--- config.mk ---
export PLATFORM = ihp-sg13g2
export DESIGN_NAME = clint_timer
export DESIGN_NICKNAME = d
export VERILOG_FILES = /design/src/rtl/clint_timer_pkg.sv /design/src/rtl/clint_timer_prescaler.sv /design/src/rtl/clint_timer.sv
export SDC_FILE = /design/constraint.sdc
export NUM_CORES = 1
export LEC_CHECK = 0
export ABC_AREA = 1
export BUFFER_PORTS_ARGS = -buffer_cell sg13g2_buf_4
export CAP_MARGIN = 20
export CORE_MARGIN = 22
export CORE_UTILIZATION = 30
export CTS_CLUSTER_DIAMETER = 200
export DETAILED_ROUTE_END_ITERATION = 10
export PLACE_DENSITY_LB_ADDON = 0.05
export SETUP_SLACK_MARGIN = 0.3
export SYNTH_ARGS = -nofsm -noshare
export SYNTH_HDL_FRONTEND = slang
export SYNTH_HIERARCHICAL = 1
export SYNTH_SLANG_ARGS = --single-unit
export TNS_END_PERCENT = 10
--- constraint.sdc ---
create_clock -name clk -period 2.8 [get_ports clk]
set_input_delay 0.7 -clock clk [delete_from_list [all_inputs] [get_ports clk]]
set_output_delay 0.7 -clock clk [all_outputs]
set_load 0.01 [all_outputs]
--- src/rtl/clint_timer_pkg.sv ---
// Shared CLINT definitions: register offsets, interrupt codes,
// reset constants and the bus offset decoder.
package clint_timer_pkg;

    localparam logic [31:0] CLINT_MSIP        = 32'h0000_0000;
    localparam logic [31:0] CLINT_MTIMECMP_LO = 32'h0000_4000;
    localparam logic [31:0] CLINT_MTIMECMP_HI = 32'h0000_4004;
    localparam logic [31:0] CLINT_MTIME_LO    = 32'h0000_BFF8;
    localparam logic [31:0] CLINT_MTIME_HI    = 32'h0000_BFFC;

    localparam int TIME_INTERRUPT = 7;
    localparam int SOFT_INTERRUPT = 3;

    localparam logic [63:0] MTIMECMP_RST = 64'hFFFF_FFFF_FFFF_FFFF;

    localparam logic ST_IDLE = 1'b0;
    localparam logic ST_RESP = 1'b1;

    typedef enum logic [2:0] {
        SEL_NONE,
        SEL_MSIP,
        SEL_CMP_LO,
        SEL_CMP_HI,
        SEL_TIME_LO,
        SEL_TIME_HI
    } reg_sel_t;

    // Misaligned offsets never match an aligned constant, so they fall to NONE.
    function automatic reg_sel_t clint_decode(input logic [31:0] off);
        reg_sel_t sel;
        sel = SEL_NONE;
        if (off == CLINT_MSIP)        sel = SEL_MSIP;
        if (off == CLINT_MTIMECMP_LO) sel = SEL_CMP_LO;
        if (off == CLINT_MTIMECMP_HI) sel = SEL_CMP_HI;
        if (off == CLINT_MTIME_LO)    sel = SEL_TIME_LO;
        if (off == CLINT_MTIME_HI)    sel = SEL_TIME_HI;
        return sel;
    endfunction

endpackage

--- src/rtl/clint_timer_prescaler.sv ---
// Divides the core clock down to the mtime tick.
// tick is high in the cycle the counter sits at TICK_DIV-1.
module clint_prescaler #(
    parameter int TICK_DIV = 1
) (
    input  logic clk,
    input  logic rst_n,
    output logic tick
);

    localparam logic [15:0] LAST = 16'(TICK_DIV - 1);

    logic [15:0] cnt_q;

    assign tick = (cnt_q == LAST);

    always_ff @(posedge clk or negedge rst_n) begin
        if (!rst_n) begin
            cnt_q <= '0;
        end else if (tick) begin
            cnt_q <= '0;
        end else begin
            cnt_q <= cnt_q + 16'd1;
        end
    end

endmodule

--- src/rtl/clint_timer.sv ---
// Core-local interruptor: mtime, mtimecmp and msip on a
// valid/ready bus, plus registered timer/software interrupt levels.
module clint_timer
    import clint_timer_pkg::*;
#(
    parameter int ADDR_W   = 16,
    parameter int TICK_DIV = 1
) (
    input  logic              clk,
    input  logic              rst_n,
    input  logic              req_valid,
    output logic              req_ready,
    input  logic              req_we,
    input  logic [ADDR_W-1:0] req_addr,
    input  logic [31:0]       req_wdata,
    output logic              resp_valid,
    input  logic              resp_ready,
    output logic [31:0]       resp_rdata,
    output logic              resp_err,
    output logic              mtime_interrupt,
    output logic              software_interrupt
);

    logic        state_q;
    logic [63:0] mtime_q;
    logic [63:0] mtimecmp_q;
    logic        msip_q;

    logic        tick;
    logic        accept;
    logic        wr;
    logic        err;
    logic [31:0] rdata;
    reg_sel_t    sel;

    clint_prescaler #(
        .TICK_DIV(TICK_DIV)
    ) u_prescaler (
        .clk  (clk),
        .rst_n(rst_n),
        .tick (tick)
    );

    assign req_ready  = (state_q == ST_IDLE);
    assign resp_valid = (state_q == ST_RESP);
    assign accept     = req_valid && req_ready;
    assign wr         = accept && req_we;
    assign sel        = clint_decode(32'(req_addr));
    assign err        = (sel == SEL_NONE);

    always_comb begin
        rdata = '0;
        case (sel)
            SEL_MSIP:    rdata = {31'd0, msip_q};
            SEL_CMP_LO:  rdata = mtimecmp_q[31:0];
            SEL_CMP_HI:  rdata = mtimecmp_q[63:32];
            SEL_TIME_LO: rdata = mtime_q[31:0];
            SEL_TIME_HI: rdata = mtime_q[63:32];
            default:     rdata = '0;
        endcase
    end

    // A bus write to either mtime half wins over the tick, carry included.
    always_ff @(posedge clk or negedge rst_n) begin
        if (!rst_n) begin
            mtime_q <= '0;
        end else if (wr && sel == SEL_TIME_LO) begin
            mtime_q[31:0] <= req_wdata;
        end else if (wr && sel == SEL_TIME_HI) begin
            mtime_q[63:32] <= req_wdata;
        end else if (tick) begin
            mtime_q <= mtime_q + 64'd1;
        end
    end

    always_ff @(posedge clk or negedge rst_n) begin
        if (!rst_n) begin
            mtimecmp_q <= MTIMECMP_RST;
            msip_q     <= 1'b0;
        end else begin
            if (wr && sel == SEL_CMP_LO) mtimecmp_q[31:0]  <= req_wdata;
            if (wr && sel == SEL_CMP_HI) mtimecmp_q[63:32] <= req_wdata;
            if (wr && sel == SEL_MSIP)   msip_q            <= req_wdata[0];
        end
    end

    always_ff @(posedge clk or negedge rst_n) begin
        if (!rst_n) begin
            mtime_interrupt    <= 1'b0;
            software_interrupt <= 1'b0;
        end else begin
            mtime_interrupt    <= (mtime_q >= mtimecmp_q);
            software_interrupt <= msip_q;
        end
    end

    always_ff @(posedge clk or negedge rst_n) begin
        if (!rst_n) begin
            state_q    <= ST_IDLE;
            resp_rdata <= '0;
            resp_err   <= 1'b0;
        end else begin
            case (state_q)
                ST_IDLE: begin
                    if (accept) begin
                        state_q    <= ST_RESP;
                        resp_rdata <= req_we ? 32'd0 : rdata;
                        resp_err   <= err;
                    end
                end
                default: begin
                    if (resp_ready) state_q <= ST_IDLE;
                end
            endcase
        end
    end

endmodule

==> flow_metrics.py, run 1 <==
metrics = {
    "run_status": {
        "status": "finished, violations left",
        "violations": "fanout limit",
    },
    "clock_network": {
        "root_buffer": "buf_8",
        "worstSkewPairLatency_ns": 0.39,
        "clkTransAtPathRegs_ns": 0.03,
        "cts_buffer_depth": 3,
        "cts_hold_buf": 0,
        "cts_buffers": 49,
        "h-tree-depth": 5,
        "cts_tree": "built",
        "cts.sinks": 181,
    },
    "final_layout": {
        "final_nets": 1724,
        "final_common_cell": "o21ai_1",
        "finalNonFillerCells": 1681,
        "drive_above_1_share_pct": 13.9,
        "final_cell_mix": "o21ai_1, nand2_1, inv_1",
        "syn_to_final_growth_pct": 21.1,
    },
    "sta": {
        "rsz0062_at_grt": "yes",
        "fin_crit_sh_pct": 96.5,
        "period_needed_ns": 2.70,
        "tightest_slew_ns": 0.453,
        "finClkSkew_ns": 0.00705,
        "hold_violations": 0,
        "final_max_slew_viol_count": 0,
        "fmaxAchievable_mhz": 370,
        "fin_ws_ns": 0.0984,
        "drv_fanout": 1,
        "setup_violations": 0,
        "slew_headroom_pct": 81.9,
    },
    "run": {
        "cap_violations": 0,
    },
    "logic_synthesis": {
        "syn_area_per_cell_um2": 13.6,
        "synth_area_leaders": "dfrbpq_1, o21ai_1, nand2_1",
        "synthDistinctLibCells": 26,
        "synth_nets": 1468,
        "synth_top_area_cell": "dfrbpq_1",
        "yosysTopAreaCellShare_pct": 45.9,
        "synth-seq-cells": 181,
        "synth-seq-area-share_pct": 45.9,
        "syn_inst": 1415,
        "synth_area_um2": 19300,
        "ys.warnings.count": 4,
    },
    "worst_setup_path": {
        "reg2reg_depth": 37,
        "cp-start-kind": "flip-flop",
        "worstSetupPathType": "reg2reg",
        "crit_top_cell": "buf_1",
        "path_delay_family": "buffers and inverters",
        "timing.rr.end": "mtime_q[3]",
        "cp_data_required_time_ns": 3.04,
        "cp_slowest_cell": "dfrbpq_2",
        "cp.buffers_inverters": 32,
        "timing.rr.start": "mtime_q[1]",
        "crit_arrival_ns": 2.94,
        "setup.worst_path.start": "mtime_q[1]",
        "critPathMaxFanout": 2,
        "end_kind": "flip-flop",
        "reg2reg_slack_ns": 0.1,
        "max_stage_delay_ns": 0.19,
    },
    "global_routing": {
        "grt_pass1_wl_mm": 82.0,
        "antenna_found_initial": 0,
        "grt_pass1_vias": 10900,
        "grt_start_max_net_pins": 17,
        "overflow": 0,
        "grtUsageTotal_pct": 8.23,
    },
    "min_path": {
        "hold_class": "reg2reg",
        "min_from": "msip_q",
        "hold_depth": 0,
        "holdPathEnd": "software_interrupt",
    },
    "power_and_ir_drop": {
        "p_per_area_nw_per_um2": 268,
        "power.leakage_nw": 2600,
        "vdd_drop_max_mv": 4.38,
    },
    "placement": {
        "dp.cells": 1563,
        "dp_slack_ns": 0.0517,
        "io_buffers": 89,
        "dpl.hpwl_mm": 43.7,
        "gp_congestion": 0.484,
    },
    "floorplan": {
        "die-area_um2": 88600,
        "rows": 66,
        "core-area_um2": 63200,
        "tapCellCount": 0,
        "io_pins": 90,
        "die_w_um": 298,
        "start_util_pct": 30.5,
        "die_h_um": 298,
    },
    "detailed_routing": {
        "drt-vias-per-instance": 6.33,
        "wl_per_cell_um": 32.9,
        "drt_iter0_markers": 598,
        "via_count": 10600,
        "totalWireLength_mm": 55.3,
        "drcViolationCount": 0,
        "drtAntennaViolNets": 0,
        "firstDrtPassIters": 5,
    },
}
what timing repair did:
action	CTS	global route
setup endpoints to repair	29	42
gates cloned	0	0
pin swaps	9	42
gates resized for setup	10	60
setup buffers	50	7
area by class of cell:
type                    count  area (µm²)
clock buffers              49        1500
clock inverters            11        59.9
inverters                 188        1040
repair buffers            285        2920
flip-flops and latches    181        8870
fillers                  4161       39800
multi-input cells         966        8990
diodes                      1        5.44
kinds of logic after synthesis:
family                 Yosys count  share of synthesized area, %
buffers and inverters          268                          8.32
flip-flops                     181                          45.9
AO/OA/AOI/OAI                  437                          22.2
AND/OR/NAND/NOR                502                          21.5
multiplexers                     1                        0.0940
XOR/XNOR                        26                          1.95
synth_stat cells, drive strengths merged:
cell type  number
a21o           33
a21oi          99
a221oi         24
a22oi          44
and2            7
buf            80
dfrbpq        181
inv           188
mux2            1
nand2         243
nand2b         22
nand3          41
nand3b          3
nand4          30
nor2           89
nor2b          10
nor3           38
nor4           17
o21ai         237
or3             1
or4             1
xnor2          25
xor2            1
layer usage:
layer	part of all wire, %	up-vias	track usage [%]	wire, µm
Metal5	0.13	-	0	71
Metal4	3.5	8	0.247	1960
Metal3	46	243	13.8	25500
Metal2	50	4957	19.5	27700
Metal1	-	5435	-	-
state kept, by name, summed over array words and instances, names as in the netlist:
register and cells:
mtime_q 64, mtimecmp_q 64, resp_rdata 32, u_prescaler/cnt_q 16, msip_q 1, mtime_interrupt 1
resp_err 1, resp_valid 1, software_interrupt 1
metrics by stage:
stage | util, % | power, W | cell area, µm² | setup TNS [ns] | hold WS [ns]
2_1_floorplan | - | 0.00355 | 19300 | 0 | 0.203
4_1_cts | 36.5 | 0.00631 | 23100 | 0 | 0.190
3_5_place_dp | 33.4 | 0.00369 | 21100 | 0 | 0.231
5_1_grt | 37.0 | 0.00644 | 23400 | -0.0854 | 0.241
3_3_place_gp | 33.4 | 0.00369 | 21100 | 0 | 0.229
6_report | 37.0 | 0.00626 | 23400 | 0 | 0.236
worst max path at each step:
stage                        endpoint  cells after the start
after global routing       mtime_q[3]                     37
after detailed placement  mtime_q[62]                     19
after floorplan           mtime_q[56]                     20
after global placement    mtime_q[14]                     12
after CTS                 mtime_q[63]                     20
final                      mtime_q[3]                     37
power breakdown:
group	internal, W	total, W	switching [W]
sequential	0.00346	0.00347	0.0000128
clock	0.00171	0.00260	0.000886
combinational	0.0000676	0.000186	0.000119
(Power assumes the default switching activity.)
==> run 2: changes to the inputs <==
--- a/config.mk
+++ b/config.mk
@@ -10,9 +10,11 @@
 export CAP_MARGIN = 20
 export CORE_MARGIN = 22
 export CORE_UTILIZATION = 30
+export CTS_BUF_LIST = sg13g2_buf_2
 export CTS_CLUSTER_DIAMETER = 200
 export DETAILED_ROUTE_END_ITERATION = 10
 export PLACE_DENSITY_LB_ADDON = 0.05
+export REMOVE_ABC_BUFFERS = 1
 export SETUP_SLACK_MARGIN = 0.3
 export SYNTH_ARGS = -nofsm -noshare
 export SYNTH_HDL_FRONTEND = slang
==> run 2 against run 1 <==
- the flow still finishes with violations (fanout limit)
- design area fell by 6.5%
- non-clock buffer count decreased by 33
- combinational power about the same
- routed wire length increased by 2.4%
- final cell count decreased by 2.0%
- sequential power down 1%
- via count hardly changed
- fmax increased by 5.6%
- sequential cell count unchanged
- register-to-register slack better by 0.14 ns
- critical endpoint is now mtime_q[63]
- largest cell class unchanged
- largest power group unchanged
==> flow_metrics.py, run 2 (synthesis gave the netlist of run 1 again) <==
metrics = {
    "run_status": {
        "status": "finished, violations left",
        "violations": "fanout limit",
    },
    "clock_network": {
        "cts_tree": "built",
        "cts.sinks": 181,
        "root_buffer": "buf_2",
        "cts_buffer_depth": 3,
        "h-tree-depth": 5,
        "worstSkewPairLatency_ns": 0.49,
        "cts_buffers": 49,
        "clkTransAtPathRegs_ns": 0.08,
    },
    "worst_setup_path": {
        "end_kind": "flip-flop",
        "timing.rr.end": "mtime_q[63]",
        "cp-start-kind": "flip-flop",
        "reg2reg_depth": 21,
        "worstSetupPathType": "reg2reg",
        "reg2reg_slack_ns": 0.24,
        "worstPathCellList": "nand2_2 > nor3_2 > nand4_1 > nor3_2 > nand4_1 > buf_2 > nor3_2 > nand4_1 > buf_2 > nor3_2 > nand4_1 > buf_2 > nor3_2 > nand4_1 > nor3_2 > buf_8 > nand2_2 > nand2_1 > nand3_1 > nand2_1 > nand2_2",
        "max_stage_delay_ns": 0.22,
        "crit_top_cell": "nor3_2",
        "critPathMaxFanout": 6,
        "cp_data_required_time_ns": 3.16,
        "cp_slowest_cell": "dfrbpq_2",
        "timing.rr.start": "mtime_q[1]",
        "crit_arrival_ns": 2.92,
    },
    "final_layout": {
        "regArea_um2": 8870,
        "top_regs": "mtime_q x64, mtimecmp_q x64, resp_rdata x32",
        "n_fill_cell": 4272,
        "syn_to_final_growth_pct": 13.2,
        "final_common_cell": "o21ai_1",
        "n_antenna_cell": 0,
        "multi_input_area_um2": 8910,
        "drive_above_1_share_pct": 12.0,
        "final_cell_mix": "o21ai_1, nand2_1, inv_1",
        "final_nets": 1691,
    },
    "floorplan": {
        "die-area_um2": 88600,
        "start_util_pct": 30.5,
        "rows": 66,
        "core-area_um2": 63200,
        "die_h_um": 298,
        "tapCellCount": 0,
        "die_w_um": 298,
        "io_pins": 90,
    },
    "placement": {
        "dp_slack_ns": -0.123,
        "dpl.hpwl_mm": 44.6,
        "io_buffers": 89,
        "gp_congestion": 0.479,
    },
    "sta": {
        "fin_crit_sh_pct": 91.3,
        "period_needed_ns": 2.56,
        "fin_ws_ns": 0.243,
        "setup_violations": 0,
        "rsz0062_at_grt": "yes",
        "hold_violations": 0,
        "slew_headroom_pct": 84.3,
        "tightest_slew_ns": 0.393,
        "worst_hold_slack_ns": 0.241,
        "finClkSkew_ns": 0.0286,
        "drv_fanout": 1,
        "fmaxAchievable_mhz": 391,
        "final_max_slew_viol_count": 0,
    },
    "min_path": {
        "hold_depth": 0,
        "min_from": "msip_q",
        "hold_class": "reg2reg",
        "holdPathEnd": "software_interrupt",
    },
    "power_and_ir_drop": {
        "p_per_area_nw_per_um2": 213,
        "fin_total_pwr_w": 0.00465,
        "power.leakage_nw": 2650,
        "vdd_drop_max_mv": 3.01,
    },
    "detailed_routing": {
        "via_count": 10600,
        "drt-vias-per-instance": 6.46,
        "totalWireLength_mm": 56.6,
        "drtAntennaViolNets": 0,
        "firstDrtPassIters": 5,
        "drcViolationCount": 0,
        "wl_per_cell_um": 34.4,
        "drt_iter0_markers": 531,
    },
    "run": {
        "cap_violations": 0,
    },
    "global_routing": {
        "grt_pass1_vias": 10800,
        "antenna_found_initial": 1,
        "overflow": 0,
        "grt_pass1_wl_mm": 82.7,
        "grtUsageTotal_pct": 8.32,
        "grt_start_max_net_pins": 17,
    },
}
-- run 2: cell count changes in the layout (fill, tap and decap cells not counted), moves of 4 or more --
cell | previous run | this run
buf_2 | 28 | 73
nand2_1 | 229 | 236
buf_1 | 157 | 136
nor2_1 | 81 | 88
nor2_2 | 8 | 1
nand2_2 | 14 | 7
buf_16 | 16 | 0
inv_2 | 5 | 1
inv_1 | 192 | 198
buf_8 | 41 | 1
-- run 2: worst max-delay path by stage --
stage	end	start
2_1_floorplan	mtime_q[35]	req_valid
3_3_place_gp	mtime_q[27]	mtime_q[1]
3_5_place_dp	mtime_q[27]	mtime_q[1]
4_1_cts	mtime_q[60]	mtime_q[1]
5_1_grt	mtime_q[53]	mtime_q[1]
6_report	mtime_q[63]	mtime_q[1]
-- run 2: metrics by stage --
step	TNS, ns	utilization (%)	cells	cell area (µm²)
2_1_floorplan	-56.10	-	1335	18700
3_3_place_gp	-0.0432	33.3	1560	21100
3_5_place_dp	-0.135	33.3	1560	21100
4_1_cts	0	34.4	1636	21700
5_1_grt	0	34.6	1647	21900
6_report	0	34.6	1647	21900
-- run 2: routing by layer --
metal,wire length (µm),GRT usage (%)
Metal3,25000,13.3
Metal5,68,0
Metal4,1760,0.310
Metal2,29800,20.4
-- run 2: where the power goes --
part	internal, W	switching, W
clock	0.000361	0.000670
combinational	0.0000663	0.000121
sequential	0.00342	0.0000135
-- run 2: cell type report --
cell class	count	share of cell area, %
multi-input cells	966	40.7
flip-flops and latches	181	40.6
repair buffers	252	11.7
inverters	188	4.69
clock buffers	49	2.03
clock inverters	11	0.274
-- run 2: repair_timing --
item,CTS,global route
setup buffers,16,11
endpoints found under the setup margin,34,37
hold buffers,0,0
cloned,0,0
pin swaps,8,9
resized for setup,11,8
-- run 2: worst max-delay path, delay by kind of cell, from the launching register on --
kind,cells,cell delay (ns)
flip-flops,1,0.22
buffers and inverters,4,0.47
AND/OR/NAND/NOR,17,1.76
